This design was run with modified .lib files in place of the original ASAP7 PDK's. Gate delays, capacitances and power were changed (see the excerpt below), so these are not the results of the original ASAP7. The PDK's .lef, .gds and wire RC files are unchanged.

`src/rtl/alu_pkg.sv`:
```
// Shared ALU definitions: op codes, flag bit positions, datapath defaults and
// small helpers used by the writeback stage and its register file.
package alu_pkg;

   localparam int ALU_DATA_W  = 8;
   localparam int ALU_FLAGS_W = 8;

   typedef enum logic [3:0] {
      ALU_OP_ADD = 4'h0,
      ALU_OP_SUB = 4'h1,
      ALU_OP_AND = 4'h4,
      ALU_OP_OR  = 4'h5,
      ALU_OP_XOR = 4'h6
   } alu_op_e;

   // Bits 7..4 of the flags byte are reserved.
   localparam int FLAG_C = 0;
   localparam int FLAG_Z = 1;
   localparam int FLAG_N = 2;
   localparam int FLAG_V = 3;

   function automatic logic [ALU_FLAGS_W-1:0] merge_flags(
      input logic [ALU_FLAGS_W-1:0] cur,
      input logic [ALU_FLAGS_W-1:0] nxt,
      input logic [ALU_FLAGS_W-1:0] mask
   );
      return (cur & ~mask) | (nxt & mask);
   endfunction

   // True for an address that names a real, writable register (not R0).
   function automatic logic addr_live(
      input int unsigned addr,
      input int unsigned num_regs
   );
      return (addr != 0) && (addr < num_regs);
   endfunction

endpackage

```
`src/rtl/alu_regfile.sv`:
```
// Architectural register file: one write port, two combinational read ports.
// R0 and out-of-range addresses always read as zero and are never written.
module alu_regfile
   import alu_pkg::*;
#(
   parameter int          DATA_W   = ALU_DATA_W,
   parameter int unsigned NUM_REGS = 8,
   parameter int          AW       = $clog2(NUM_REGS)
) (
   input  logic              clk,
   input  logic              rst,
   input  logic              we,
   input  logic [AW-1:0]     waddr,
   input  logic [DATA_W-1:0] wdata,
   input  logic [AW-1:0]     raddr1,
   output logic [DATA_W-1:0] rdata1,
   input  logic [AW-1:0]     raddr2,
   output logic [DATA_W-1:0] rdata2
);

   logic [DATA_W-1:0] regs [NUM_REGS];

   always_ff @(posedge clk) begin
      if (rst) begin
         for (int i = 0; i < NUM_REGS; i++) begin
            regs[i] <= '0;
         end
      end else if (we && addr_live(32'(waddr), NUM_REGS)) begin
         regs[waddr] <= wdata;
      end
   end

   always_comb begin
      rdata1 = '0;
      if (addr_live(32'(raddr1), NUM_REGS)) begin
         rdata1 = regs[raddr1];
      end
   end

   always_comb begin
      rdata2 = '0;
      if (addr_live(32'(raddr2), NUM_REGS)) begin
         rdata2 = regs[raddr2];
      end
   end

endmodule

```
`src/rtl/alu_writeback.sv`:
```
// Writeback stage behind the 8-bit ALU: one-deep stage register, commit to the
// register file and masked flags. ALU_WB_FORWARD_EN adds stage-to-read bypass.
module alu_writeback
   import alu_pkg::*;
#(
   parameter  int          DATA_W   = ALU_DATA_W,
   parameter  int unsigned NUM_REGS = 8,
   localparam int          AW       = $clog2(NUM_REGS)
) (
   input  logic                   clk,
   input  logic                   rst,
   input  logic                   in_valid,
   output logic                   in_ready,
   input  logic [DATA_W-1:0]      in_result,
   input  logic [ALU_FLAGS_W-1:0] in_flags,
   input  logic [ALU_FLAGS_W-1:0] in_flags_mask,
   input  logic [AW-1:0]          in_rd,
   input  logic                   in_rd_we,
   input  logic                   hold,
   input  logic [AW-1:0]          rs1_addr,
   input  logic [AW-1:0]          rs2_addr,
   output logic [DATA_W-1:0]      rs1_data,
   output logic [DATA_W-1:0]      rs2_data,
   output logic [ALU_FLAGS_W-1:0] flags_q,
   output logic [15:0]            commit_count
);

   logic                   st_valid;
   logic [DATA_W-1:0]      st_result;
   logic [ALU_FLAGS_W-1:0] st_flags;
   logic [ALU_FLAGS_W-1:0] st_mask;
   logic [AW-1:0]          st_rd;
   logic                   st_we;

   logic                   accept;
   logic                   commit;
   logic [DATA_W-1:0]      rf_rs1;
   logic [DATA_W-1:0]      rf_rs2;

   assign in_ready = !rst && (!st_valid || !hold);
   assign accept   = in_valid && in_ready;
   assign commit   = st_valid && !hold;

   // Stage boundary: ALU output captured into the stage register.
   always_ff @(posedge clk) begin
      if (rst) begin
         st_valid <= 1'b0;
      end else if (accept) begin
         st_valid <= 1'b1;
      end else if (commit) begin
         st_valid <= 1'b0;
      end
   end

   always_ff @(posedge clk) begin
      if (accept) begin
         st_result <= in_result;
         st_flags  <= in_flags;
         st_mask   <= in_flags_mask;
         st_rd     <= in_rd;
         st_we     <= in_rd_we;
      end
   end

   // Stage boundary: commit into architectural flags and the commit counter.
   always_ff @(posedge clk) begin
      if (rst) begin
         flags_q      <= '0;
         commit_count <= '0;
      end else if (commit) begin
         flags_q      <= merge_flags(flags_q, st_flags, st_mask);
         commit_count <= commit_count + 16'd1;
      end
   end

   alu_regfile #(
      .DATA_W   (DATA_W),
      .NUM_REGS (NUM_REGS),
      .AW       (AW)
   ) u_regfile (
      .clk    (clk),
      .rst    (rst),
      .we     (commit && st_we),
      .waddr  (st_rd),
      .wdata  (st_result),
      .raddr1 (rs1_addr),
      .rdata1 (rf_rs1),
      .raddr2 (rs2_addr),
      .rdata2 (rf_rs2)
   );

`ifdef ALU_WB_FORWARD_EN
   logic fwd_rs1;
   logic fwd_rs2;

   // A pending write wins over the committed copy; R0 and out-of-range stay 0.
   always_comb begin
      fwd_rs1 = st_valid && st_we && (st_rd == rs1_addr) &&
                addr_live(32'(rs1_addr), NUM_REGS);
      fwd_rs2 = st_valid && st_we && (st_rd == rs2_addr) &&
                addr_live(32'(rs2_addr), NUM_REGS);
   end

   assign rs1_data = fwd_rs1 ? st_result : rf_rs1;
   assign rs2_data = fwd_rs2 ? st_result : rf_rs2;
`else
   assign rs1_data = rf_rs1;
   assign rs2_data = rf_rs2;
`endif

endmodule

```
`config.mk`:
```
export PLATFORM = asap7
export DESIGN_NAME = alu_writeback
export DESIGN_NICKNAME = d
export VERILOG_FILES = /design/src/rtl/alu_pkg.sv /design/src/rtl/alu_regfile.sv /design/src/rtl/alu_writeback.sv
export SDC_FILE = /design/constraint.sdc
export NUM_CORES = 1
export LEC_CHECK = 0
export ABC_AREA = 1
export BUFFER_PORTS_ARGS = -buffer_cell BUFx3_ASAP7_75t_R
export CORE_ASPECT_RATIO = 1.1
export CORE_MARGIN = 1
export CORE_UTILIZATION = 50
export CORNER = WC
export CTS_BUF_LIST = BUFx16f_ASAP7_75t_R
export DETAILED_ROUTE_END_ITERATION = 12
export PLACE_DENSITY = 0.79
export SLEW_MARGIN = 20
export SYNTH_ARGS = -nofsm -noshare
export SYNTH_HDL_FRONTEND = slang
export SYNTH_SLANG_ARGS = --single-unit
export WC_NLDM_LIB_FILES = /design/modified/asap7sc7p5t_AO_RVT_SS_nldm_211120.lib /design/modified/asap7sc7p5t_INVBUF_RVT_SS_nldm_220122.lib /design/modified/asap7sc7p5t_OA_RVT_SS_nldm_211120.lib /design/modified/asap7sc7p5t_SIMPLE_RVT_SS_nldm_211120.lib /design/modified/asap7sc7p5t_SEQ_RVT_SS_nldm_220123.lib
```
`constraint.sdc`:
```
# times in ps, capacitances in fF
create_clock -name clk -period 450 [get_ports clk]
set_clock_uncertainty 5 [all_clocks]
set_input_delay 67.5 -clock clk [delete_from_list [all_inputs] [get_ports clk]]
set_output_delay 67.5 -clock clk [all_outputs]
set_load 5 [all_outputs]
```
`asap7_excerpts/config.mk`:
```
# Excerpt of asap7/config.mk
# The design's config.mk overrides what is set with ?=.
export DONT_USE_CELLS          = *x1p*_ASAP7* *xp*_ASAP7*
export DONT_USE_CELLS          += SDF* ICG*
export PLACE_DENSITY ?= 0.60
export MIN_ROUTING_LAYER       ?= M2
export MIN_CLK_ROUTING_LAYER   ?= M4
export MAX_ROUTING_LAYER       ?= M7
```
`asap7_excerpts/tech.lef`:
```
# Excerpt of asap7/lef/asap7_tech_1x_201209.lef
LAYER M1
  TYPE ROUTING ;
  DIRECTION VERTICAL ;
  PITCH 0.036 ;
  WIDTH 0.018 ;
END M1
LAYER M2
  TYPE ROUTING ;
  DIRECTION HORIZONTAL ;
  WIDTH 0.018 ;
  PITCH 0.045 0.036 ;
END M2
LAYER M3
  TYPE ROUTING ;
  DIRECTION VERTICAL ;
  PITCH 0.036 ;
  WIDTH 0.018 ;
END M3
LAYER M4
  TYPE ROUTING ;
  DIRECTION HORIZONTAL ;
  PITCH 0.048 ;
  WIDTH 0.024 ;
END M4
LAYER M5
  TYPE ROUTING ;
  DIRECTION VERTICAL ;
  PITCH 0.048 ;
  WIDTH 0.024 ;
END M5
LAYER M6
  TYPE ROUTING ;
  DIRECTION HORIZONTAL ;
  PITCH 0.064 ;
  WIDTH 0.032 ;
END M6
LAYER M7
  TYPE ROUTING ;
  DIRECTION VERTICAL ;
  PITCH 0.064 ;
  WIDTH 0.032 ;
  TYPE ROUTING ;
  DIRECTION VERTICAL ;
END M7
# Excerpt of asap7/lef/asap7sc7p5t_28_R_1x_220121a.lef
SITE asap7sc7p5t
  CLASS CORE ;
  SIZE 0.054 BY 0.270 ;
END asap7sc7p5t
```
`asap7_excerpts/setRC.tcl`:
```
# Excerpt of asap7/setRC.tcl
# kohm/um and fF/um, for estimates until the routed wires are extracted.
set_layer_rc -layer M2 -resistance 4.62311E-02 -capacitance 1.84542E-01
set_layer_rc -layer M3 -resistance 3.63251E-02 -capacitance 1.53955E-01
set_layer_rc -layer M4 -resistance 2.03083E-02 -capacitance 1.89434E-01
set_layer_rc -layer M5 -resistance 1.93005E-02 -capacitance 1.71593E-01
set_layer_rc -layer M6 -resistance 1.18619E-02 -capacitance 1.76146E-01
set_layer_rc -layer M7 -resistance 1.25311E-02 -capacitance 1.47030E-01
set_wire_rc -signal -resistance 3.23151E-02 -capacitance 1.73323E-01
set_wire_rc -clock -resistance 5.13971E-02 -capacitance 1.44549E-01
```
`asap7_excerpts/modified/cells.lib`:
```
/* Modified .lib (not the original ASAP7 values) */
/* Excerpt of the modified library that the flow read. Cells: for some kinds of gate, the type with
   the most instances after synthesis (run 1). Some cells of the worst setup path after synthesis
   (run 1) are included. Delay tables are given for some arcs of that path, cut to the rows and
   columns near its slews and loads. Where several tables fit an arc's edges, the slowest sets its
   delay; tables that set no delay on this path are left out. Further tables are examples, with
   their first few index points only. Units and nominal conditions, the same in each file, are given
   once. Everything else is left out. */
/* /design/modified/asap7sc7p5t_AO_RVT_SS_nldm_211120.lib (modified) */
library (asap7sc7p5t_AO_RVT_SS_nldm_211120) {
  delay_model : table_lookup;
  capacitive_load_unit (1,ff);
  leakage_power_unit : "1pW";
  time_unit : "1ps";
  voltage_unit : "1V";
  input_threshold_pct_fall : 50;
  input_threshold_pct_rise : 50;
  nom_voltage : 0.63;
  output_threshold_pct_fall : 50;
  output_threshold_pct_rise : 50;
  slew_lower_threshold_pct_fall : 10;
  slew_lower_threshold_pct_rise : 10;
  slew_upper_threshold_pct_fall : 90;
  slew_upper_threshold_pct_rise : 90;
  lu_table_template (delay_template_7x7_x1) {
    variable_1 : input_net_transition;
    variable_2 : total_output_net_capacitance;
  }
  cell (AO21x1_ASAP7_75t_R) {
    area : 0.08748;
    leakage_power () {
      value : 1005.21;
    }
    pin (Y) {
      direction : output;
      function : "(A1 * A2) + (B)";
    }
    pin (A1) {
      direction : input;
      capacitance : 0.529941;
    }
    pin (A2) {
      direction : input;
      capacitance : 0.5441;
    }
    pin (B) {
      direction : input;
      capacitance : 0.545015;
    }
  }
  cell (AO22x1_ASAP7_75t_R) {
    area : 0.13122;
    pin (Y) {
      direction : output;
      function : "(A1 * A2) + (B1 * B2)";
      timing () {
        related_pin : "B1";
        timing_sense : positive_unate;
        timing_type : combinational;
        when : "(!A1 * A2 * B2)";
        cell_fall (delay_template_7x7_x1) {
          index_1 ("20, 40");
          index_2 ("0.72, 1.44");
          values ( \
            "34.4106, 38.6211", \
            "39.7187, 43.951" \
          );
        }
      }
    }
    pin (A1) {
      direction : input;
      capacitance : 0.357837;
    }
    pin (A2) {
      direction : input;
      capacitance : 0.392099;
    }
    pin (B1) {
      direction : input;
      capacitance : 0.380904;
    }
    pin (B2) {
      direction : input;
      capacitance : 0.407242;
    }
  }
}
/* /design/modified/asap7sc7p5t_INVBUF_RVT_SS_nldm_220122.lib (modified) */
library (asap7sc7p5t_INVBUF_RVT_SS_nldm_211120) {
  lu_table_template (delay_template_7x7_x1) {
    variable_1 : input_net_transition;
    variable_2 : total_output_net_capacitance;
  }
  cell (BUFx2_ASAP7_75t_R) {
    area : 0.0729;
    leakage_power () {
      value : 2281.94;
    }
    pin (Y) {
      direction : output;
      function : "A";
    }
    pin (A) {
      direction : input;
      capacitance : 0.4052;
    }
  }
  cell (BUFx6f_ASAP7_75t_R) {
    area : 0.1458;
    pin (Y) {
      direction : output;
      function : "A";
      timing () {
        related_pin : "A";
        timing_sense : positive_unate;
        timing_type : combinational;
        cell_fall (delay_template_7x7_x1) {
          index_1 ("5, 10, 20");
          index_2 ("5.76, 11.52");
          values ( \
            "27.8893, 33.7474", \
            "29.7888, 35.5959", \
            "33.4802, 39.3516" \
          );
        }
      }
    }
    pin (A) {
      direction : input;
      capacitance : 0.895392;
    }
  }
  cell (INVx1_ASAP7_75t_R) {
    area : 0.04374;
    leakage_power () {
      value : 579.87;
    }
    pin (Y) {
      direction : output;
      function : "!A";
      timing () {
        related_pin : "A";
        timing_sense : negative_unate;
        timing_type : combinational;
        cell_fall (delay_template_7x7_x1) {
          index_1 ("10, 20, 40, 80");
          index_2 ("0.72, 1.44, 2.88, 5.76");
          values ( \
            "6.7258, 9.02825, 13.7426, 23.0541", \
            "8.92527, 11.5663, 16.2533, 25.6069", \
            "12.0351, 15.7674, 21.3892, 30.7346", \
            "16.2305, 21.6108, 29.4986, 41.1005" \
          );
        }
      }
    }
    pin (A) {
      direction : input;
      capacitance : 0.532465;
    }
  }
}
/* /design/modified/asap7sc7p5t_OA_RVT_SS_nldm_211120.lib (modified) */
library (asap7sc7p5t_OA_RVT_SS_nldm_211120) {
  lu_table_template (delay_template_7x7_x1) {
    variable_1 : input_net_transition;
    variable_2 : total_output_net_capacitance;
  }
  power_lut_template (power_template_7x7_x1) {
    variable_1 : input_transition_time;
    variable_2 : total_output_net_capacitance;
  }
  cell (OA21x2_ASAP7_75t_R) {
    area : 0.10206;
    leakage_power () {
      value : 2320.98;
    }
    pin (Y) {
      direction : output;
      function : "(A1 * B) + (A2 * B)";
      timing () {
        related_pin : "A1";
        timing_sense : positive_unate;
        timing_type : combinational;
        cell_fall (delay_template_7x7_x1) {
          index_1 ("10, 20, 40");
          index_2 ("1.44, 2.88, 5.76");
          values ( \
            "30.0742, 34.3074, 41.2555", \
            "31.9102, 36.1561, 43.0995", \
            "35.7072, 39.9251, 46.8744" \
          );
        }
      }
      internal_power () {
        related_pin : "B";
        when : "(!A1 * A2)";
        rise_power (power_template_7x7_x1) {
          index_1 ("5, 10, 20");
          index_2 ("1.44, 2.88, 5.76");
          values ( \
            "0.0936047, 0.0977167, 0.101548", \
            "0.092295, 0.0962622, 0.100159", \
            "0.090083, 0.0936754, 0.0975671" \
          );
        }
      }
    }
    pin (A1) {
      direction : input;
      capacitance : 0.564306;
    }
    pin (A2) {
      direction : input;
      capacitance : 0.597216;
    }
    pin (B) {
      direction : input;
      capacitance : 0.584769;
    }
  }
}
/* /design/modified/asap7sc7p5t_SIMPLE_RVT_SS_nldm_211120.lib (modified) */
library (asap7sc7p5t_SIMPLE_RVT_SS_nldm_211120) {
  lu_table_template (delay_template_7x7_x1) {
    variable_1 : input_net_transition;
    variable_2 : total_output_net_capacitance;
  }
  power_lut_template (power_template_7x7_x1) {
    variable_1 : input_transition_time;
    variable_2 : total_output_net_capacitance;
  }
  cell (AND3x1_ASAP7_75t_R) {
    area : 0.08748;
    leakage_power () {
      value : 995.148;
    }
    pin (Y) {
      direction : output;
      function : "(A * B * C)";
      timing () {
        related_pin : "A";
        timing_sense : positive_unate;
        timing_type : combinational;
        cell_rise (delay_template_7x7_x1) {
          index_1 ("5, 10");
          index_2 ("0.72, 1.44, 2.88");
          values ( \
            "28.4794, 33.6603, 42.6482", \
            "29.5544, 34.7047, 43.7184" \
          );
        }
      }
    }
    pin (A) {
      direction : input;
      capacitance : 0.658402;
    }
    pin (B) {
      direction : input;
      capacitance : 0.61336;
    }
    pin (C) {
      direction : input;
      capacitance : 0.612412;
    }
  }
  cell (NAND2x1_ASAP7_75t_R) {
    area : 0.08748;
    leakage_power () {
      value : 1101.49;
    }
    pin (Y) {
      direction : output;
      function : "(!A) + (!B)";
      timing () {
        related_pin : "A";
        timing_sense : negative_unate;
        timing_type : combinational;
        cell_rise (delay_template_7x7_x1) {
          index_1 ("20, 40");
          index_2 ("0.72, 1.44, 2.88");
          values ( \
            "16.8674, 20.8503, 28.6615", \
            "22.4493, 27.0106, 34.9574" \
          );
        }
      }
      internal_power () {
        related_pin : "B";
        rise_power (power_template_7x7_x1) {
          index_1 ("5, 10, 20");
          index_2 ("0.72, 1.44");
          values ( \
            "0.0990938, 0.102193", \
            "0.095024, 0.098905", \
            "0.0918637, 0.0939571" \
          );
        }
      }
    }
    pin (A) {
      direction : input;
      capacitance : 1.01739;
    }
    pin (B) {
      direction : input;
      capacitance : 1.01689;
    }
  }
  cell (OR3x1_ASAP7_75t_R) {
    area : 0.08748;
    leakage_power () {
      value : 1333.93;
    }
    pin (Y) {
      direction : output;
      function : "(A) + (B) + (C)";
      timing () {
        related_pin : "A";
        timing_sense : positive_unate;
        timing_type : combinational;
        cell_rise (delay_template_7x7_x1) {
          index_1 ("5, 10, 20");
          index_2 ("0.72, 1.44");
          values ( \
            "12.898, 16.1656", \
            "14.0673, 17.3509", \
            "16.3992, 19.6654" \
          );
        }
      }
    }
    pin (A) {
      direction : input;
      capacitance : 0.653523;
    }
    pin (B) {
      direction : input;
      capacitance : 0.607975;
    }
    pin (C) {
      direction : input;
      capacitance : 0.608595;
    }
  }
}
/* /design/modified/asap7sc7p5t_SEQ_RVT_SS_nldm_220123.lib (modified) */
library (asap7sc7p5t_SEQ_RVT_SS_nldm_220123) {
  lu_table_template (delay_template_7x7) {
    variable_1 : input_net_transition;
    variable_2 : total_output_net_capacitance;
  }
  power_lut_template (passive_power_template_7x1) {
    variable_1 : input_transition_time;
  }
  cell (DFFHQNx1_ASAP7_75t_R) {
    area : 0.2916;
    leakage_power () {
      value : 3116.76;
    }
    pin (QN) {
      direction : output;
      function : "IQN";
      timing () {
        related_pin : "CLK";
        timing_sense : non_unate;
        timing_type : rising_edge;
        cell_rise (delay_template_7x7) {
          index_1 ("5, 10");
          index_2 ("0.72, 1.44, 2.88");
          values ( \
            "53.048, 58.9317, 68.566", \
            "54.4394, 60.3191, 69.958" \
          );
        }
      }
    }
    pin (CLK) {
      direction : input;
      capacitance : 0.504701;
      internal_power () {
        when : "(!D * !QN)";
        fall_power (passive_power_template_7x1) {
          index_1 ("5, 10, 20");
          values ( \
            "0.293346, 0.291979, 0.289316" \
          );
        }
      }
    }
    pin (D) {
      direction : input;
      capacitance : 0.59294;
    }
    ff (IQN,IQNN) {
      clocked_on : "CLK";
      next_state : "!D";
    }
  }
}
```
Results with the modified .lib:
# The excerpt's cells in the synthesized netlist (run 1)
[synth_cell_usage]
columns = ["cell_type", "n", "total_area_um2"]
rows = [
  ["DFFHQNx1", 109, 31.784],
  ["INVx1", 94, 4.112],
  ["NAND2x1", 79, 6.911],
  ["OA21x2", 47, 4.797],
  ["OR3x1", 43, 3.762],
  ["AO21x1", 40, 3.499],
  ["BUFx2", 20, 1.458],
  ["AO22x1", 5, 0.656],
  ["AND3x1", 4, 0.350],
  ["BUFx6f", 3, 0.437],
  ["types not in the excerpt (20)", 159, 20.937],
  ["all cells", 603, 78.703],
]

# Worst setup path after synthesis (run 1), arc by arc
# Ideal clock, no wire load.
[synth_launch]
kind = "input to output"
port_arrival_ps = 67.5
[synth_path_arcs]
columns = ["cell_type", "pins", "edges", "in_slew_ps", "fanout", "load_fF", "arc_delay_ps"]
rows = [
  ["BUFx3", "A->Y", "rise->rise", 0.0, 6, 3.68, 26.5],
  ["INVx1", "A->Y", "rise->fall", 24.8, 2, 1.91, 14.2],
  ["BUFx6f", "A->Y", "fall->fall", 16.4, 10, 7.70, 34.1],
  ["NAND2x1", "A->Y", "fall->rise", 21.0, 2, 1.08, 19.2],
  ["INVx1", "A->Y", "rise->fall", 22.7, 7, 3.31, 18.3],
  ["AO22x1", "B1->Y", "fall->fall", 24.6, 1, 0.56, 34.7],
  ["OA21x2", "A1->Y", "fall->fall", 13.5, 1, 0.55, 28.1],
  ["AO21x1", "B->Y", "fall->fall", 10.7, 1, 5.00, 46.4],
]
[synth_capture]
arrival_ps = 289.1
required_time_ps = 377.5
slack_ps = 88.4

Results with the modified .lib:
==> metrics, run 1 <==
status finished clean; top cells by count, synth 109 x DFFHQNx1, 94 x INVx1, 79 x NAND2x1; Slew headroom 49.6%; crit end category output pin; Rows 48; Mapped Nets 641; first-pass GRT wire length 2580 um; worst path bufs/invs 4; Main synth FF type DFFHQNx1; CTS sink count 109; CTS H-tree depth 3; min Tclk post-route 413 ps; core box area 155 um^2; top-area cell type share of the netlist area 40.4%; Synth Register Bits 109; Yosys warnings 1; vias in the first global route 5198; DR DRC count 0; Max Root-Sink Buffers 2; Final period util 91.7%; Worst EP arrival 340 ps; most common cell in the netlist DFFHQNx1; endpoints failing setup 0; Buffers on Ports 78; top achievable clock speed 2420 MHz; RSZ-0062 raised after global routing false; Slew Limit Fails 0; worst flop-to-flop path startpoint st_rd[1]; Tot GR Track Use 9.43%; average size of a mapped cell 0.131 um^2; Worst Setup Start Kind input port; final core occ 57.3%; # nets final 702; # placed instances 749; Worst path most repeated cell BUFx3; dominant cell type by area after synthesis DFFHQNx1; Detailed Route WL 1650 um; TNS Setup 0 ps; router iterations before antenna repair 4; Clock Latency Late Sink 67 ps; worst hold stages 2; Worst-path clk slew 22 ps; ANT cells 0; CP required 378 ps; Yosys cell types 30; initial cell density of the core 50.9%; hold_sp in_flags_mask[7]; CTS Hold Bufs 0; Layout area overhead 12.5%; critical path peak fanout 10; total gr overflow 0; Hold Crit Class in -> reg; max incr delay on CP 58 ps; Post-Syn Area 78.7 um^2; CP max stage cell BUFx3; Post-DP HPWL 1260 um; # fillers 747; postcts setup bufs 0; Hold Fails Final Rpt 0; Hold Slack 27.8 ps; Crit Path Category in -> out; die area 212 um^2; fin cells 765; crit-path leading delay family buffers and inverters; DR vias/cell 7.42; RR Endpoint u_regfile.regs[2][7]; 1st-iter DRT viols 93; WL/cell 2.16 um; IO Pins 79; Routed Antenna Nets 0; Worst-Margin Slew 161 ps; LEAKAGE 1.13 uW; sequential area share after synthesis 40.4%; chip width 14.0 um; root buffer cell BUFx16f; layout cell share with drive strength beyond 1 28.0%; cell count after synthesis 603; largest net degree at the start of global routing 26; ys async rst share 0%; post-CTS sizing 0; via count 5674; crit path cell chain BUFx3 -> INVx1 -> BUFx3 -> NAND2x1 -> AO32x1 -> NAND2x1 -> OAI21x1 -> BUFx3; Reg2Reg Setup Slack 108 ps; CTS tree built; Final GP Congestion 0.580; CTS Buf Count 9; Hold Crit Endpoint st_mask[7]; Register-to-Register Path Depth 5; worst vdd ir 0.00181 V; Die Span Y 15.2 um; power per cell area 4540 nW/um^2; Power Total 402 uW; Max Cap Viol 0; synth top area cells DFFHQNx1 40%, NAND2x1 8.8%, OAI22x1 7.4%
cells in the final DEF, fill, tap and decap left out, types with 4 or more instances in the layout:
cell type | synthesis | final
AO221x1 | 5 | 5
DFFHQNx1 | 109 | 109
BUFx16f | 0 | 9
AOI21x1 | 16 | 16
BUFx3 | 10 | 89
AO32x1 | 16 | 16
OAI22x1 | 40 | 40
INVx1 | 94 | 94
NAND2x1 | 79 | 79
INVx5 | 1 | 4
OA211x2 | 9 | 9
OR4x1 | 7 | 7
OA21x2 | 47 | 47
AO21x1 | 40 | 40
OAI21x1 | 21 | 21
NAND2x2 | 8 | 8
AND3x1 | 4 | 4
OA22x2 | 9 | 9
OR3x1 | 43 | 43
AO22x1 | 5 | 5
stage by stage:
step | setup WS, ps | cell area (um^2)
floorplan | 88.4 | 78.7
global placement | 48.0 | 85.0
detailed placement | 42.2 | 85.0
CTS | 42.1 | 88.6
global route | 28.2 | 88.6
finish | 37.5 | 88.6
report_power, final:
group | total, uW | switching, uW | internal (uW)
clock | 165 | 92.5 | 72.2
combinational | 63.7 | 39.8 | 23.1
sequential | 174 | 16.1 | 157
total | 402 | 148 | 253
per-layer routing:
layer  wire length, um  share of wire (%)  vias to the layer above  track usage, %
M1                   -                  -                     2179               -
M2                 643                 39                     3088            21.9
M3                 797                 48                      374            18.8
M4                 172                 10                       33            3.00
M5                  36                2.2                        0            2.08
M6                   0                  0                        0               0
M7                   0                  0                        -               0
state kept, by name, indices dropped and copies added (netlist names):
name and flops:
st_valid 1, st_mask 8, st_flags 8, commit_count 16, flags_q 8, st_result 8, st_rd 3, st_we 1
u_regfile.regs 56
worst max path at each step:
stage | from | endpoint | slack, ps | cells past startpoint
final | rs2_addr[0] | rs2_data[7] | 37 | 8
after detailed placement | rs2_addr[0] | rs2_data[7] | 42 | 8
after global routing | rs2_addr[0] | rs2_data[7] | 28 | 8
after floorplan | rs2_addr[1] | rs2_data[2] | 88 | 8
after global placement | rs2_addr[0] | rs2_data[7] | 48 | 8
after CTS | rs2_addr[0] | rs2_data[7] | 42 | 8
cells by family (layout without fill, tap and decap cells):
kind of cell           after synthesis  count (layout)  synth area share (%)
buffers and inverters              137             203                  11.3
AOI/OAI and AO/OA                  211             211                  31.3
DFF                                109             109                  40.4
and+or+nand+nor                    146             146                  17.0
area by class of cell:
type | count | area, um^2 | area share (%)
multi-input cells | 357 | 38.0 | 42.9
clock buffers | 9 | 2.89 | 3.26
inverters | 97 | 4.42 | 4.99
well taps | 96 | 2.80 | 3.16
clock inverters | 7 | 0.714 | 0.807
repair buffers | 90 | 7.93 | 8.95
flip-flops and latches | 109 | 31.8 | 35.9
Note: power is estimated with default switching activity, not from simulation.
==> inputs of run 2 (changes only) <==
--- a/config.mk
+++ b/config.mk
@@ -9,11 +9,11 @@
 export BUFFER_PORTS_ARGS = -buffer_cell BUFx3_ASAP7_75t_R
 export CORE_ASPECT_RATIO = 1.1
 export CORE_MARGIN = 1
-export CORE_UTILIZATION = 50
+export CORE_UTILIZATION = 40
 export CORNER = WC
 export CTS_BUF_LIST = BUFx16f_ASAP7_75t_R
 export DETAILED_ROUTE_END_ITERATION = 12
-export PLACE_DENSITY = 0.79
+export PLACE_DENSITY = 0.67
 export SLEW_MARGIN = 20
 export SYNTH_ARGS = -nofsm -noshare
 export SYNTH_HDL_FRONTEND = slang
Results with the modified .lib:
==> metrics, run 2 (same netlist as run 1, synthesis figures left out) <==
first-pass GRT wire length 2690 um (was 2580 um); chip width 15.4 um (was 14.0 um); Detailed Route WL 1700 um (was 1650 um); # fillers 936 (was 747); DR vias/cell 7.16 (was 7.42); post-CTS sizing 0 (unchanged); CTS H-tree depth 3 (unchanged); DR DRC count 0 (unchanged); vias in the first global route 5181 (was 5198); min Tclk post-route 405 ps (was 413 ps); power per cell area 4590 nW/um^2 (was 4540 nW/um^2); die area 257 um^2 (was 212 um^2); core box area 194 um^2 (was 155 um^2); Hold Slack 25.0 ps (was 27.8 ps); area occupied by multi-input gates 38.0 um^2 (unchanged); TNS Setup 0 ps (unchanged); most frequent cells in the layout 109 x DFFHQNx1, 94 x INVx1, 92 x BUFx3 (was 109 x DFFHQNx1, 94 x INVx1, 89 x BUFx3); Post-DP HPWL 1300 um (was 1260 um); Slew Limit Fails 0 (unchanged); total gr overflow 0 (unchanged); crit-path leading delay family buffers and inverters (unchanged); postcts setup bufs 0 (unchanged); 1st-iter DRT viols 117 (was 93); Slew headroom 56.2% (was 49.6%); largest net degree at the start of global routing 27 (was 26); Clk pwr share 42.8% (was 41.0%); CTS Hold Bufs 0 (unchanged); max FFs per register 56 (unchanged); Biggest register u_regfile.regs (unchanged); CTS sink count 109 (unchanged); IO Pins 79 (unchanged); Worst-Margin Slew 140 ps (was 161 ps); commonest non-fill, non-tap cell in the layout DFFHQNx1 (unchanged); root buffer cell BUFx16f (unchanged); LEAKAGE 1.15 uW (was 1.13 uW); P_int 255 uW (was 253 uW); Final period util 89.9% (was 91.7%); Switching Share 38.1% (was 36.9%); CTS Buf Count 9 (unchanged); Die Span Y 16.7 um (was 15.2 um); RSZ-0062 raised after global routing false (unchanged); endpoints failing setup 0 (unchanged); top achievable clock speed 2470 MHz (was 2420 MHz); CP max stage cell BUFx3 (unchanged); routed length on M2 686 um (was 643 um); Worst-path clk slew 25 ps (was 22 ps); ANT cells 0 (unchanged); Worst Setup Start Kind input port (unchanged); CP required 378 ps (about the same); Regs by FF count u_regfile.regs x56, commit_count x16 (unchanged); Worst EP arrival 332 ps (was 340 ps); status finished clean (unchanged); Buffers on Ports 78 (unchanged); M3 wire len 797 um (unchanged); via count 5591 (was 5674); layout cell share with drive strength beyond 1 28.4% (was 28.0%); Max Root-Sink Buffers 2 (unchanged); worst vdd ir 0.00177 V (was 0.00181 V); Hold Crit Class in -> reg (unchanged); Clock Latency Late Sink 70 ps (was 67 ps); max incr delay on CP 38 ps (was 58 ps); # nets final 706 (was 702); CTS tree built (unchanged); Layout area overhead 14.7% (was 12.5%); combinational share of power 15.4% (was 15.8%); router iterations before antenna repair 4 (unchanged); critical path peak fanout 10 (unchanged); Rows 54 (was 48); WL/cell 2.18 um (was 2.16 um); net switching power 158 uW (was 148 uW); Tot GR Track Use 8.16% (was 9.43%); Reg area 31.8 um^2 (unchanged); Routed Antenna Nets 0 (unchanged); initial cell density of the core 40.5% (was 50.9%); Hold Fails Final Rpt 0 (unchanged); routed wl M4 180 um (was 172 um); Max Cap Viol 0 (unchanged); Crit Path Category in -> out (unchanged); crit end category output pin (unchanged); worst path bufs/invs 4 (unchanged); Worst path most repeated cell BUFx3 (unchanged); crit path cell chain BUFx3 -> INVx2 -> NAND2x1 -> INVx1 -> AO22x1 -> OA21x2 -> AO21x1 -> BUFx3 (was BUFx3 -> INVx1 -> BUFx3 -> NAND2x1 -> AO32x1 -> NAND2x1 -> OAI21x1 -> BUFx3); Flop pwr share 41.8% (was 43.2%); Final GP Congestion 0.594 (was 0.580)
-- run 2: cell types whose count changed in the layout (fill, tap and decap cells not counted) --
cell,before,now
INVx4,1,0
CKINVDCx10,0,1
INVx11,0,1
BUFx3,89,92
INVx5,4,1
BUFx6f,1,2
INVx8,2,4
CKINVDCx5p33,0,2
INVx6,1,0
INVx2,2,1
-- run 2: cell type report --
cell class / instances / share of cell area, %
clock buffer: 9 / 3.20
clock inverter: 7 / 1.79
inverter: 97 / 4.90
multi-input combinational: 357 / 42.2
sequential: 109 / 35.2
tap: 108 / 3.49
timing repair buffer: 94 / 9.24
-- run 2: final timing paths --
check	start	endpoint	depth (start not counted)	slack [ps]
hold reg to reg	u_regfile.regs[1][2]	u_regfile.regs[1][2]	1	54
setup / recovery	rs1_addr[1]	rs1_data[3]	8	45
setup reg to reg	st_valid	u_regfile.regs[5][0]	6	119
hold / removal	in_result[4]	st_result[4]	2	25
-- run 2: through the flow --
step	instance area (um^2)	setup slack (ps)	utilization (%)	total power, uW	std cells
after floorplan	78.7	88.4	-	228	603
after global placement	85.7	50.3	44.1	241	765
after detailed placement	85.7	50.4	44.1	242	765
after CTS	90.2	50.0	46.4	416	781
after global routing	90.2	36.2	46.4	427	781
final	90.2	45.4	46.4	414	781
-- run 2: layer usage --
layer | up-vias | GRT usage [%] | part of all wire (%)
M7 | - | 0 | 0
M6 | 0 | 0 | 0
M5 | 0 | 1.88 | 2.1
M4 | 37 | 3.13 | 11
M3 | 394 | 15.2 | 47
M2 | 2973 | 19.9 | 40
M1 | 2187 | - | -
-- run 2: power by group through the flow --
stage | Combinational, uW | Clock, uW | Sequential [uW]
4_1_cts | 63.8 | 179 | 173
3_3_place_gp | 63.0 | 0 | 178
3_5_place_dp | 63.6 | 0 | 178
2_1_floorplan | 60.3 | 0 | 167
6_report | 63.8 | 177 | 173
5_1_grt | 67.1 | 186 | 174
==> inputs of run 3 (changes only) <==
--- a/config.mk
+++ b/config.mk
@@ -7,11 +7,13 @@
 export LEC_CHECK = 0
 export ABC_AREA = 1
 export BUFFER_PORTS_ARGS = -buffer_cell BUFx3_ASAP7_75t_R
+export CAP_MARGIN = 20
 export CORE_ASPECT_RATIO = 1.1
 export CORE_MARGIN = 1
 export CORE_UTILIZATION = 40
 export CORNER = WC
 export CTS_BUF_LIST = BUFx16f_ASAP7_75t_R
+export CTS_CLUSTER_DIAMETER = 40
 export DETAILED_ROUTE_END_ITERATION = 12
 export PLACE_DENSITY = 0.67
 export SLEW_MARGIN = 20
==> constraint.sdc (replaced) <==
# times in ps, capacitances in fF
create_clock -name clk -period 472 [get_ports clk]
set_clock_uncertainty 5 [all_clocks]
set_input_delay 70.8 -clock clk [delete_from_list [all_inputs] [get_ports clk]]
set_output_delay 70.8 -clock clk [all_outputs]
set_load 5 [all_outputs]
Results with the modified .lib:
==> metrics, run 3 (same netlist as run 1, synthesis figures left out) <==
1st-iter DRT viols 232 (was 117); # placed instances 757 (was 765); LEAKAGE 1.13 uW (was 1.15 uW); Crit Path Category in -> out (unchanged); Worst path most repeated cell BUFx3 (unchanged); max FFs per register 56 (unchanged); max incr delay on CP 48 ps (was 38 ps); DP Worst Slack 59.9 ps (was 50.4 ps); DR vias/cell 7.26 (was 7.16); root buffer cell BUFx16f (unchanged); Regs by FF count u_regfile.regs x56, commit_count x16 (unchanged); via count 5612 (was 5591); area occupied by multi-input gates 38.0 um^2 (unchanged); CTS tree built (unchanged); CTS sink count 109 (unchanged); initial cell density of the core 40.5% (unchanged); Rows 54 (unchanged); post-CTS sizing 0 (unchanged); Detailed Route WL 1720 um (was 1700 um); most frequent cells in the layout 109 x DFFHQNx1, 94 x INVx1, 85 x BUFx3 (was 109 x DFFHQNx1, 94 x INVx1, 92 x BUFx3); min Tclk post-route 420 ps; WL/cell 2.23 um (was 2.18 um); fin cells 773 (was 781); worst vdd ir 0.00152 V (was 0.00177 V); CTS Hold Bufs 0 (unchanged); Worst EP arrival 344 ps (was 332 ps); Worst-path clk slew 23 ps (was 25 ps); Final GP Congestion 0.629 (was 0.594); vias in the first global route 5109 (was 5181); postcts setup bufs 0 (unchanged); core box area 194 um^2 (unchanged); TNS Setup 0 ps (unchanged); layout cell share with drive strength beyond 1 27.5% (was 28.4%); RSZ-0062 raised after global routing false (unchanged); total gr overflow 0 (unchanged); crit-path leading delay family buffers and inverters (unchanged); Worst-Margin Slew 164 ps (was 140 ps); Worst Setup Start Kind input port (unchanged); commonest non-fill, non-tap cell in the layout DFFHQNx1 (unchanged); critical path peak fanout 16 (was 10); Tot GR Track Use 8.12% (was 8.16%); Post-DP HPWL 1310 um (was 1300 um); DR DRC count 0 (unchanged); Routed Antenna Nets 0 (unchanged); router iterations before antenna repair 4 (unchanged); status finished clean (unchanged); # nets final 698 (was 706); IO Pins 79 (unchanged); final core occ 46.0% (was 46.4%); Biggest register u_regfile.regs (unchanged); Max Cap Viol 0 (unchanged); CTS Buf Count 9 (unchanged); Layout area overhead 13.6% (was 14.7%); die area 257 um^2 (unchanged); largest net degree at the start of global routing 26 (was 27); Final period util 88.9%; Reg area 31.8 um^2 (unchanged); crit end category output pin (unchanged); Hold Crit Class in -> reg (unchanged); final setup margin 52.4 ps (was 45.4 ps); first-pass GRT wire length 2680 um (was 2690 um); Slew headroom 48.7% (was 56.2%); endpoints failing setup 0 (unchanged); CTS H-tree depth 3 (unchanged); # fillers 956 (was 936); power per cell area 4420 nW/um^2 (was 4590 nW/um^2); Die Span Y 16.7 um (unchanged); top achievable clock speed 2380 MHz; Clock Latency Late Sink 69 ps (was 70 ps); Slew Limit Fails 0 (unchanged); chip width 15.4 um (unchanged); Max Root-Sink Buffers 2 (unchanged); Buffers on Ports 78 (unchanged); CP max stage cell BUFx3 (unchanged); crit path cell chain BUFx3 -> INVx2 -> NAND2x1 -> INVx1 -> AO22x1 -> OA21x2 -> AO21x1 -> BUFx3 (unchanged); worst path bufs/invs 4 (unchanged); ANT cells 0 (unchanged); Hold Fails Final Rpt 0 (unchanged); CP required 396 ps (was 378 ps)
## run 3: cell types whose count changed in the layout (fill, tap and decap cells not counted), sizes merged
cell  before  now
BUF      103   95
## run 3: area by class of cell
type	instances	share of cell area, %
well taps	108	3.52
clock buffers	9	3.23
multi-input cells	357	42.5
repair buffers	86	8.48
inverters	97	4.94
flip-flops and latches	109	35.5
clock inverters	7	1.74
## run 3: per-layer routing
layer,vias up,track usage (%),wire (um)
M1,2171,-,-
M2,3035,19.9,695
M3,356,15.1,798
M4,47,2.77,174
M5,3,2.09,48
M6,0,0,3
M7,-,0,0
## run 3: power by group
group          leakage (uW)  switching (uW)  internal, uW
clock                0.0936            98.5          71.6
sequential            0.292            15.5           150
combinational         0.743            37.3          21.9
## run 3: final timing paths
path / start / endpoint / slack, ps / cells past startpoint
worst max-delay path: rs1_addr[1] / rs1_data[5] / 52 / 8
worst min-delay path: in_flags_mask[1] / st_mask[1] / 30 / 2
worst max register to register: st_valid / st_result[6] / 90 / 7
worst min register to register: u_regfile.regs[1][7] / u_regfile.regs[1][7] / 54 / 1
## run 3: stage by stage
step	hold slack, ps	power [uW]	area, um^2
2_1_floorplan	51.7	217	78.7
3_3_place_gp	53.1	229	85.0
3_5_place_dp	54.6	230	85.0
4_1_cts	28.7	397	89.4
5_1_grt	27.2	408	89.4
6_report	29.7	396	89.4
